==> src/rtl/or_arbiter.sv <==
// Round-robin arbiter sharing one bitwise-OR datapath among four requesters,
// with a single-entry valid/ready output register tagged by requester index.
module or_arbiter #(
  parameter int WIDTH = 5,
  parameter int NREQ  = 4
) (
  input  logic                  clk,
  input  logic                  rst,
  input  logic [NREQ-1:0]       req,
  input  logic [NREQ*WIDTH-1:0] a_in,
  input  logic [NREQ*WIDTH-1:0] b_in,
  output logic [NREQ-1:0]       gnt,
  output logic [WIDTH-1:0]      z,
  output logic [1:0]            z_id,
  output logic                  z_valid,
  input  logic                  z_ready
);

  logic [1:0]       ptr;
  logic [1:0]       win_idx;
  logic             win_valid;
  logic             can_accept;
  logic [1:0]       idx;
  logic [WIDTH-1:0] a_sel;
  logic [WIDTH-1:0] b_sel;

  assign can_accept = !z_valid || z_ready;

  // Search starts at ptr and wraps; the first pending requester wins.
  always_comb begin
    win_idx   = 2'd0;
    win_valid = 1'b0;
    idx       = 2'd0;
    for (int k = 0; k < NREQ; k++) begin
      idx = ptr + 2'(k);
      if (!win_valid && req[idx]) begin
        win_valid = 1'b1;
        win_idx   = idx;
      end
    end
  end

  always_comb begin
    gnt = '0;
    if (!rst && can_accept && win_valid) begin
      gnt[win_idx] = 1'b1;
    end
  end

  assign a_sel = a_in[win_idx*WIDTH +: WIDTH];
  assign b_sel = b_in[win_idx*WIDTH +: WIDTH];

  // A grant may load over a result being consumed on the same edge.
  always_ff @(posedge clk) begin
    if (rst) begin
      z       <= '0;
      z_id    <= 2'd0;
      z_valid <= 1'b0;
      ptr     <= 2'd0;
    end else if (|gnt) begin
      z       <= a_sel | b_sel;
      z_id    <= win_idx;
      z_valid <= 1'b1;
      ptr     <= win_idx + 2'd1;
    end else if (z_ready) begin
      z_valid <= 1'b0;
    end
  end

endmodule

==> config.mk <==
export PLATFORM = asap7
export DESIGN_NAME = or_arbiter
export DESIGN_NICKNAME = d
export VERILOG_FILES = /design/src/rtl/or_arbiter.sv
export SDC_FILE = /design/constraint.sdc
export NUM_CORES = 1
export LEC_CHECK = 0
export BUFFER_PORTS_ARGS = -buffer_cell BUFx4_ASAP7_75t_R
export CAP_MARGIN = 20
export CORE_UTILIZATION = 40
export CORNER = TC
export DETAILED_ROUTE_END_ITERATION = 6
export PLACE_DENSITY = 0.76
export SLEW_MARGIN = 20
export SYNTH_ARGS = -nofsm -noshare
export SYNTH_HDL_FRONTEND = slang
export SYNTH_SLANG_ARGS = --single-unit
==> constraint.sdc <==
# times in ps, capacitances in fF
create_clock -name clk -period 290 [get_ports clk]
set_input_delay 87 -clock clk [delete_from_list [all_inputs] [get_ports clk]]
set_output_delay 87 -clock clk [all_outputs]
set_load 2 [all_outputs]
==> asap7_excerpts/config.mk <==
# Excerpt of asap7/config.mk
# The design's config.mk overrides what is set with ?=.
export DONT_USE_CELLS          = *x1p*_ASAP7* *xp*_ASAP7*
export DONT_USE_CELLS          += SDF* ICG*
export IO_PLACER_H             ?= M4
export IO_PLACER_V             ?= M5
export MIN_ROUTING_LAYER       ?= M2
export MIN_CLK_ROUTING_LAYER   ?= M4
export MAX_ROUTING_LAYER       ?= M7
==> asap7_excerpts/tech.lef <==
# Excerpt of asap7/lef/asap7_tech_1x_201209.lef
LAYER M2
  TYPE ROUTING ;
  DIRECTION HORIZONTAL ;
  WIDTH 0.018 ;
  PITCH 0.045 0.036 ;
END M2
LAYER M3
  TYPE ROUTING ;
  DIRECTION VERTICAL ;
  PITCH 0.036 ;
  WIDTH 0.018 ;
END M3
LAYER M4
  TYPE ROUTING ;
  DIRECTION HORIZONTAL ;
  PITCH 0.048 ;
  WIDTH 0.024 ;
END M4
LAYER M5
  TYPE ROUTING ;
  DIRECTION VERTICAL ;
  PITCH 0.048 ;
  WIDTH 0.024 ;
END M5
LAYER M6
  TYPE ROUTING ;
  DIRECTION HORIZONTAL ;
  PITCH 0.064 ;
  WIDTH 0.032 ;
END M6
LAYER M7
  TYPE ROUTING ;
  DIRECTION VERTICAL ;
  PITCH 0.064 ;
  WIDTH 0.032 ;
  TYPE ROUTING ;
  DIRECTION VERTICAL ;
END M7
# Excerpt of asap7/lef/asap7sc7p5t_28_R_1x_220121a.lef
SITE asap7sc7p5t
  CLASS CORE ;
  SIZE 0.054 BY 0.270 ;
END asap7sc7p5t
==> asap7_excerpts/setRC.tcl <==
# Excerpt of asap7/setRC.tcl
# Resistance in kohm and capacitance in fF, per um of wire. Final timing uses extracted values instead.
set_layer_rc -layer M2 -resistance 4.62311E-02 -capacitance 1.84542E-01
set_layer_rc -layer M3 -resistance 3.63251E-02 -capacitance 1.53955E-01
set_layer_rc -layer M4 -resistance 2.03083E-02 -capacitance 1.89434E-01
set_layer_rc -layer M5 -resistance 1.93005E-02 -capacitance 1.71593E-01
set_layer_rc -layer M6 -resistance 1.18619E-02 -capacitance 1.76146E-01
set_layer_rc -layer M7 -resistance 1.25311E-02 -capacitance 1.47030E-01
set_wire_rc -signal -resistance 3.23151E-02 -capacitance 1.73323E-01
set_wire_rc -clock -resistance 5.13971E-02 -capacitance 1.44549E-01
==> asap7_excerpts/cells.lib <==
/* An excerpt, not the whole library; the values are those that the flow read. It holds, for a
   selection of cell families, the type with the most instances after synthesis (run 1). Some cells
   of the worst setup path after layout (run 1) are included. Delay tables are given for some arcs
   of that path, cut to the rows and columns near its slews and loads. Further tables are examples,
   with their first few index points only. Units and nominal conditions, the same in each file, are
   given once. Everything else is left out. */
/* asap7/lib/NLDM/asap7sc7p5t_AO_RVT_TT_nldm_211120.lib.gz */
library (asap7sc7p5t_AO_RVT_TT_nldm_211120) {
  delay_model : table_lookup;
  capacitive_load_unit (1,ff);
  leakage_power_unit : "1pW";
  time_unit : "1ps";
  voltage_unit : "1V";
  nom_temperature : 25;
  nom_voltage : 0.7;
  operating_conditions (PVT_0P7V_25C) {
    process : 1;
    temperature : 25;
    voltage : 0.7;
  }
  lu_table_template (delay_template_7x7_x1) {
    variable_1 : input_net_transition;
    variable_2 : total_output_net_capacitance;
  }
  cell (AO21x1_ASAP7_75t_R) {
    area : 0.08748;
    pin (Y) {
      direction : output;
      function : "(A1 * A2) + (B)";
      timing () {
        related_pin : "A1";
        timing_sense : positive_unate;
        timing_type : combinational;
        cell_fall (delay_template_7x7_x1) {
          index_1 ("20, 40");
          index_2 ("1.44, 2.88");
          values ( \
            "27.4572, 32.7291", \
            "33.0527, 38.3962" \
          );
        }
      }
    }
    pin (A1) {
      direction : input;
      capacitance : 0.556025;
    }
    pin (A2) {
      direction : input;
      capacitance : 0.57002;
    }
    pin (B) {
      direction : input;
      capacitance : 0.570737;
    }
  }
  cell (AO221x1_ASAP7_75t_R) {
    area : 0.1458;
    leakage_power () {
      value : 116.07;
    }
    pin (Y) {
      direction : output;
      function : "(A1 * A2) + (B1 * B2) + (C)";
    }
    pin (A1) {
      direction : input;
      capacitance : 0.47191;
    }
    pin (A2) {
      direction : input;
      capacitance : 0.437606;
    }
    pin (B1) {
      direction : input;
      capacitance : 0.517836;
    }
    pin (B2) {
      direction : input;
      capacitance : 0.484954;
    }
    pin (C) {
      direction : input;
      capacitance : 0.481658;
    }
  }
}
/* asap7/lib/NLDM/asap7sc7p5t_INVBUF_RVT_TT_nldm_220122.lib.gz */
library (asap7sc7p5t_INVBUF_RVT_TT_nldm_211120) {
  lu_table_template (delay_template_7x7_x1) {
    variable_1 : input_net_transition;
    variable_2 : total_output_net_capacitance;
  }
  cell (BUFx3_ASAP7_75t_R) {
    area : 0.08748;
    pin (Y) {
      direction : output;
      function : "A";
      timing () {
        related_pin : "A";
        timing_sense : positive_unate;
        timing_type : combinational;
        cell_fall (delay_template_7x7_x1) {
          index_1 ("20, 40");
          index_2 ("1.44, 2.88, 5.76");
          values ( \
            "22.0225, 24.2364, 27.9728", \
            "28.2286, 30.5576, 34.4179" \
          );
        }
      }
    }
    pin (A) {
      direction : input;
      capacitance : 0.62959;
    }
  }
  cell (BUFx4f_ASAP7_75t_R) {
    area : 0.11664;
    pin (Y) {
      direction : output;
      function : "A";
      timing () {
        related_pin : "A";
        timing_sense : positive_unate;
        timing_type : combinational;
        cell_fall (delay_template_7x7_x1) {
          index_1 ("5, 10, 20");
          index_2 ("2.88, 5.76, 11.52");
          values ( \
            "17.5583, 20.5875, 25.786", \
            "19.3682, 22.2991, 27.5197", \
            "22.941, 25.9408, 31.1485" \
          );
        }
      }
    }
    pin (A) {
      direction : input;
      capacitance : 1.00419;
    }
  }
  cell (INVx1_ASAP7_75t_R) {
    area : 0.04374;
    leakage_power () {
      value : 51.1588;
    }
    pin (Y) {
      direction : output;
      function : "!A";
    }
    pin (A) {
      direction : input;
      capacitance : 0.619928;
    }
  }
}
/* asap7/lib/NLDM/asap7sc7p5t_SEQ_RVT_TT_nldm_220123.lib */
library (asap7sc7p5t_SEQ_RVT_TT_nldm_220123) {
  lu_table_template (delay_template_7x7) {
    variable_1 : input_net_transition;
    variable_2 : total_output_net_capacitance;
  }
  power_lut_template (passive_power_template_7x1) {
    variable_1 : input_transition_time;
  }
  cell (DFFHQNx1_ASAP7_75t_R) {
    area : 0.2916;
    leakage_power () {
      value : 229.737;
    }
    pin (QN) {
      direction : output;
      function : "IQN";
      timing () {
        related_pin : "CLK";
        timing_sense : non_unate;
        timing_type : rising_edge;
        cell_fall (delay_template_7x7) {
          index_1 ("20, 40");
          index_2 ("0.72, 1.44, 2.88, 5.76");
          values ( \
            "50.4067, 55.6394, 63.9543, 76.3841", \
            "56.0443, 61.2689, 69.5821, 82.014" \
          );
        }
      }
    }
    pin (CLK) {
      direction : input;
      capacitance : 0.474736;
      internal_power () {
        when : "(!D * !QN)";
        fall_power (passive_power_template_7x1) {
          index_1 ("5, 10");
          values ( \
            "0.573837, 0.570405" \
          );
        }
      }
    }
    pin (D) {
      direction : input;
      capacitance : 0.558822;
    }
    ff (IQN,IQNN) {
      clocked_on : "CLK";
      next_state : "!D";
    }
  }
}
/* asap7/lib/NLDM/asap7sc7p5t_SIMPLE_RVT_TT_nldm_211120.lib.gz */
library (asap7sc7p5t_SIMPLE_RVT_TT_nldm_211120) {
  lu_table_template (delay_template_7x7_x1) {
    variable_1 : input_net_transition;
    variable_2 : total_output_net_capacitance;
  }
  power_lut_template (power_template_7x7_x1) {
    variable_1 : input_transition_time;
    variable_2 : total_output_net_capacitance;
  }
  cell (AND3x1_ASAP7_75t_R) {
    area : 0.08748;
    pin (Y) {
      direction : output;
      function : "(A * B * C)";
      timing () {
        related_pin : "C";
        timing_sense : positive_unate;
        timing_type : combinational;
        cell_fall (delay_template_7x7_x1) {
          index_1 ("10, 20");
          index_2 ("0.72, 1.44");
          values ( \
            "17.0598, 19.7513", \
            "20.4921, 23.1757" \
          );
        }
      }
    }
    pin (A) {
      direction : input;
      capacitance : 0.589755;
    }
    pin (B) {
      direction : input;
      capacitance : 0.553015;
    }
    pin (C) {
      direction : input;
      capacitance : 0.55229;
    }
  }
  cell (OR2x2_ASAP7_75t_R) {
    area : 0.08748;
    leakage_power () {
      value : 150.186;
    }
    pin (Y) {
      direction : output;
      function : "(A) + (B)";
      internal_power () {
        related_pin : "B";
        rise_power (power_template_7x7_x1) {
          index_1 ("5, 10");
          index_2 ("1.44, 2.88, 5.76");
          values ( \
            "0.171217, 0.179948, 0.188093", \
            "0.167326, 0.175991, 0.184462" \
          );
        }
      }
    }
    pin (A) {
      direction : input;
      capacitance : 0.506717;
    }
    pin (B) {
      direction : input;
      capacitance : 0.520764;
    }
  }
}
# --- Use of the excerpt's cells after synthesis (run 1) ---
synth_cell_usage:
  columns: ["cell_type", "count", "area_um2"]
  rows:
  - ["OR2x2", 22, 1.925]
  - ["INVx1", 15, 0.656]
  - ["AO221x1", 12, 1.750]
  - ["DFFHQNx1", 10, 2.916]
  - ["AND3x1", 5, 0.437]
  - ["AO21x1", 2, 0.175]
  - ["types not in the excerpt (12)", 45, 4.913]
  - ["total", 111, 12.772]

# --- Cell delays on the worst setup path of the routed design (run 1) ---
# Extracted parasitics: loads include the wires, and delays are computed at the effective capacitance, not at the whole load.
layout_launch:
  path_type: "register to output"
  launch_clk_at_ps: 39.2
layout_path_arcs:
  columns: ["cell_type", "arc", "edge_in_out", "input_wire_delay_ps", "input_transition_ps", "load_cap_fF", "cell_delay_ps"]
  rows:
  - ["DFFHQNx1", "CLK->QN", "rise->fall", 0.0, 20.2, 2.46, 61.4]
  - ["BUFx3", "A->Y", "fall->fall", 0.3, 32.7, 1.28, 25.7]
  - ["AO221x1", "A2->Y", "fall->fall", 0.1, 8.4, 2.64, 38.7]
  - ["AO21x1", "A1->Y", "fall->fall", 0.3, 25.7, 2.09, 31.3]
  - ["AND3x1", "C->Y", "fall->fall", 0.2, 19.5, 1.14, 21.9]
  - ["BUFx4f", "A->Y", "fall->fall", 0.1, 11.4, 2.42, 19.3]
layout_path_end:
  arrival_ps: 238.8
  required_ps: 203.0
  slack_ps: -35.8

==> results of run 1 <==
==> worst max-delay path by stage <==
stage	start	end	slack [ps]	cells past startpoint
after floorplan	req[1]	z[0]	-8	5
after global placement	req[2]	gnt[1]	-56	5
after detailed placement	req[0]	gnt[1]	-60	5
after CTS	ptr[1]	gnt[0]	-37	6
after global routing	ptr[1]	gnt[0]	-45	6
final	ptr[0]	gnt[0]	-36	5
==> cell families after synthesis <==
logic type	count (synthesis)
compound gates	39
xor+xnor	1
buf+inv	22
flops	10
simple gates	39
==> per-stage QoR <==
stage	utilization	worst slack (ps)	setup TNS, ps	total power, mW
after floorplan	-	-7.55	-52.9	0.130
after global placement	0.702	-56.1	-433	0.174
after detailed placement	0.702	-60.2	-483	0.176
after CTS	0.733	-36.8	-140	0.211
after global routing	0.736	-44.9	-173	0.219
final	0.736	-35.8	-140	0.212
==> worst max-delay path, cell delays in order (launching register included) <==
cell,delay (ps)
DFFHQNx1,61
BUFx3,26
AO221x1,39
AO21x1,31
AND3x1,22
BUFx4f,19
==> per-layer routing <==
layer	GRT usage	share of wire
M2	0.146	0.30
M7	0	0
M3	0.157	0.48
M4	0.0226	0.098
M5	0.0556	0.12
M6	0	0
==> state kept, by name, summed over array words and instances, names as in the netlist <==
signal	count
z	5
ptr	2
z_id	2
z_valid	1
==> power breakdown <==
group          internal (mW)  total (mW)  switching, mW  leakage [nW]
registers             0.0551      0.0621        0.00703          2.28
clock network         0.0169      0.0309         0.0140         0.341
logic                 0.0725       0.119         0.0464          18.9
==> cell type report <==
cell class | instances | area (um2)
clock buffers | 4 | 0.335
fillers | 174 | 8.00
inverters | 15 | 0.875
multi-input cells | 79 | 8.81
flip-flops and latches | 10 | 2.92
well taps | 40 | 1.17
repair buffers | 79 | 8.22
==> synth_stat cells, drive strengths merged <==
| cell type | n | share of area |
|---|---|---|
| AND3 | 5 | 0.034 |
| AO21 | 2 | 0.014 |
| AO221 | 17 | 0.20 |
| AOI21 | 2 | 0.018 |
| AOI221 | 1 | 0.016 |
| BUF | 7 | 0.040 |
| DFFHQN | 10 | 0.23 |
| INV | 15 | 0.051 |
| NOR2 | 9 | 0.062 |
| OA21 | 7 | 0.056 |
| OA211 | 7 | 0.064 |
| OAI21 | 1 | 0.0091 |
| OAI22 | 2 | 0.023 |
| OR2 | 22 | 0.15 |
| OR3 | 2 | 0.014 |
| OR4 | 1 | 0.0080 |
| XNOR2 | 1 | 0.013 |
==> repair_timing <==
item                                    4_1_cts  5_1_grt
gates resized for setup                      17        0
endpoints found under the setup margin        9        4
endpoints found under the hold margin         0        0
pin swaps                                    12        6
setup buffers                                 4        1
==> results.toml, run 1 <==
[run_status]
status = "finished with violations"
failed_checks = "negative setup slack"

[clocking]
cts.path.max_buffers = 2
cts_tree = "built"
cts_max_level = 1
cts_buffers = 3
cts_sinks = 10
cts.clk_slew.worst_paths_ps = 20
cts_root_buf = "BUFx2"
cts_hold_buf = 0
clk_latency_ps = 39

[route]
vias_per_cell = 6.00
dr_wl_m4_um = 35
drt_iter0_drc = 32
wl_per_cell_um = 1.57
firstDrtPassIters = 4
m3_length_um = 172
drc = 0
ant_nets = 0
drt-m2-wl_um = 106
num_vias = 1362
drt_wl_total_um = 356

[logic_synthesis]
syn-num-nets = 158
synth_cell_types = 18
yosys_warnings = 1
synthAdderAreaFrac = 0
synth-compound-area-share = 0.400
avgSynthCellArea_um2 = 0.115
synth_simple_gate_area_frac = 0.268
synth.ff_latch_count = 10
synth_comb_area_leader = "compound AO/OA/AOI/OAI gates"
synth_area_um2 = 12.8
synth_seq_area_share = 0.228
synth_xor_area_frac = 0.0126
syn_inst = 111

[sta]
hold_ws_ps = 51.9
slew_headroom = 0.845
final.setup.worst_slack_ps = -35.8
tightest_slew_ps = 49.5
skew_ps = 2.51
finalCritPeriodShare = 1.12
hold_viol_final = 0
setup_viol = 4
fmax_mhz = 3070
rsz0062_at_grt = "true"
drv_slew = 0
period_needed_ps = 326

[worst_setup_path]
reg2reg_from = "ptr[0]"
start_kind = "flip-flop"
worstRegToRegCells = 7
crit_fanout = 3
worstSetupPathType = "flip-flop to output pin"
rr_endpoint = "z[2]"
cp.arrival_ps = 239
cp-end-kind = "output pin"
ff2ff_setup_slack_ps = 7
crit_required_ps = 203

[floorplanning]
dieArea_um2 = 58.5
core_um2 = 30.3
die_h_um = 7.65
start_util = 0.421
num_io_pins = 59
dieWidth_um = 7.65
rows = 20

[grt]
grt_max_degree = 13
gr-usage-all-layers = 0.0778
grt_pass1_wl_um = 588
grt_pass1_vias = 1394
grt_overflow = 0

[job]
maxCapViolCount = 0

[layout]
final_common_cell = "BUFx4"
syn_to_final_growth_pct = 74.8
fin_cells = 227
drive_above_1_share = 0.690
nets = 235
stdcell_area_um2 = 22.3
diodes = 0
final_cell_mix = "BUFx4, OR2x2, BUFx3, INVx1, AO221x1"

[worst_hold_path]
whs_endpoint = "z_id[0]"
holdPathStages = 1
min_from = "z_id[0]"
hold_class = "flip-flop to flip-flop"

[place]
place_inst = 218
place_area_um2 = 21.3
portBuffers = 58
place_hpwl_um = 313
gp_congestion = 0.483

[power_and_ir_drop]
cellLeakagePower_nw = 21.5
power_density_nw_per_um2 = 9500
peakVddDrop_uv = 6720
(Power assumes the default switching activity.)
==> inputs of run 2 (changes only) <==
--- a/config.mk
+++ b/config.mk
@@ -11,6 +11,7 @@
 export CORNER = TC
 export DETAILED_ROUTE_END_ITERATION = 6
 export PLACE_DENSITY = 0.76
+export SETUP_SLACK_MARGIN = 5.0
 export SLEW_MARGIN = 20
 export SYNTH_ARGS = -nofsm -noshare
 export SYNTH_HDL_FRONTEND = slang
==> run 2 against run 1 <==
Compared with the run above:
- the flow still finishes with violations (negative setup slack)
- global-route usage did not move
- utilization fell by 0.29 points
- routed wire length is 0.28% higher
- combinational power barely moved
- sequential share of layout area grew 0.051 points
- power down 0.39%
- sequential power barely moved
- clock-buffer cell count unchanged
- non-clock buffer count down 1
- setup slack got worse by 0.72 ps
- die area stayed put
- clock skew hardly changed
==> results.toml, run 2 (synthesis results as in run 1) <==
[run_status]
status = "finished with violations"
failed_checks = "negative setup slack"

[worst_setup_path]
start_kind = "flip-flop"
cp-end-kind = "output pin"
crit_start = "ptr[1]"
reg2reg_from = "ptr[0]"
worstSetupPathType = "flip-flop to output pin"
crit_required_ps = 203
cp.arrival_ps = 240
crit_fanout = 4

[layout]
stdcell_area_um2 = 22.2
largest_reg_flops = 5
syn_to_final_growth_pct = 74.1
nFillCells = 173
reg.largest.list = "z: 5 flops, ptr: 2 flops, z_id: 2 flops"
final_common_cell = "BUFx4"
nets = 234
diodes = 0
final_cell_mix = "BUFx4, OR2x2, BUFx3, INVx1, AO221x1"
top_register = "z"
drive_above_1_share = 0.688
fin_cells = 226

[floorplanning]
core_um2 = 30.3
dieWidth_um = 7.65
dieArea_um2 = 58.5
num_io_pins = 59
rows = 20
start_util = 0.421
die_h_um = 7.65

[worst_hold_path]
min_from = "z_id[0]"
hold_class = "flip-flop to flip-flop"

[route]
dr.max_layer_used = "M5"
firstDrtPassIters = 4
ant_nets = 0
vias_per_cell = 6.02
dr_wl_m4_um = 31
drt_wl_total_um = 357
num_vias = 1361
drt_iter0_drc = 43
drt-m2-wl_um = 109
drc = 0
wl_per_cell_um = 1.58
m3_length_um = 174

[clocking]
cts_max_level = 1
cts_root_buf = "BUFx2"
cts.path.max_buffers = 2
cts_hold_buf = 0
cts_buffers = 3
cts_sinks = 10
clk_latency_ps = 39
cts.clk_slew.worst_paths_ps = 20
cts_tree = "built"

[place]
place_area_um2 = 21.3
portBuffers = 58
place_hpwl_um = 313
place_inst = 218
gp_congestion = 0.483

[sta]
slew_headroom = 0.844
tightest_slew_ps = 49.8
final.setup.worst_slack_ps = -36.5
fmax_mhz = 3060
rsz0062_at_grt = "true"
finalCritPeriodShare = 1.13
skew_ps = 2.50
fin_tns_setup_ps = -142
setup_viol = 4
hold_viol_final = 0
period_needed_ps = 326
drv_slew = 0

[grt]
gr-usage-all-layers = 0.0778
grt_pass1_vias = 1394
grt_overflow = 0
grt_pass1_wl_um = 588
grt_max_degree = 13

[job]
maxCapViolCount = 0

[power_and_ir_drop]
peakVddDrop_uv = 6800
cellLeakagePower_nw = 21.3
power_density_nw_per_um2 = 9500
[run 2: changes by cell type in the layout (fill, tap and decap cells not counted)]
cell,previous run,this run
BUFx3,19,18
[run 2: path summary, 6_finish.rpt]
path / to / slack, ps / depth (start not counted)
hold / removal: z_id[0] / 52 / 1
setup / recovery: gnt[0] / -37 / 6
setup reg to reg: z[2] / 22 / 6
hold reg to reg: z_id[0] / 52 / 1
[run 2: worst max-delay path, cell delays in order (launching register included)]
cell      delay, ps
DFFHQNx1         67
AND3x1           31
AOI221x1         16
OA21x2           29
INVx2            11
AND3x1           26
BUFx4f           20
[run 2: cell type report]
| type | instances | area (um2) | area share |
|---|---|---|---|
| Clock buffer | 4 | 0.335 | 0.0151 |
| Multi-Input combinational cell | 79 | 8.81 | 0.396 |
| Inverter | 15 | 0.875 | 0.0393 |
| Timing Repair Buffer | 78 | 8.14 | 0.366 |
| Tap cell | 40 | 1.17 | 0.0525 |
| Sequential cell | 10 | 2.92 | 0.131 |
[run 2: per-stage QoR]
step,worst slack (ps),total power [mW],util,hold slack (ps)
after floorplan,-7.55,0.130,-,51.1
after global placement,-56.1,0.174,0.702,52.3
after detailed placement,-60.2,0.176,0.702,52.4
after CTS,-36.8,0.211,0.733,52.4
after global routing,-44.9,0.218,0.733,53.0
final,-36.5,0.211,0.733,51.9
[run 2: metal layers]
metal / up-vias / track usage
M1: 553 / -
M2: 668 / 0.146
M3: 99 / 0.157
M4: 41 / 0.0226
M5: 0 / 0.0556
M6: 0 / 0
M7: - / 0
[run 2: power breakdown]
| group | switching [mW] | internal, mW |
|---|---|---|
| combinational | 0.0462 | 0.0718 |
| sequential | 0.00714 | 0.0551 |
| clock | 0.0141 | 0.0169 |
| total | 0.0674 | 0.144 |
[run 2: what timing repair did]
| action | in CTS | in global routing |
|---|---|---|
| setup buffers | 4 | 1 |
| pin swaps | 12 | 6 |
| resized for setup | 17 | 0 |
| endpoints found under the setup margin | 9 | 8 |
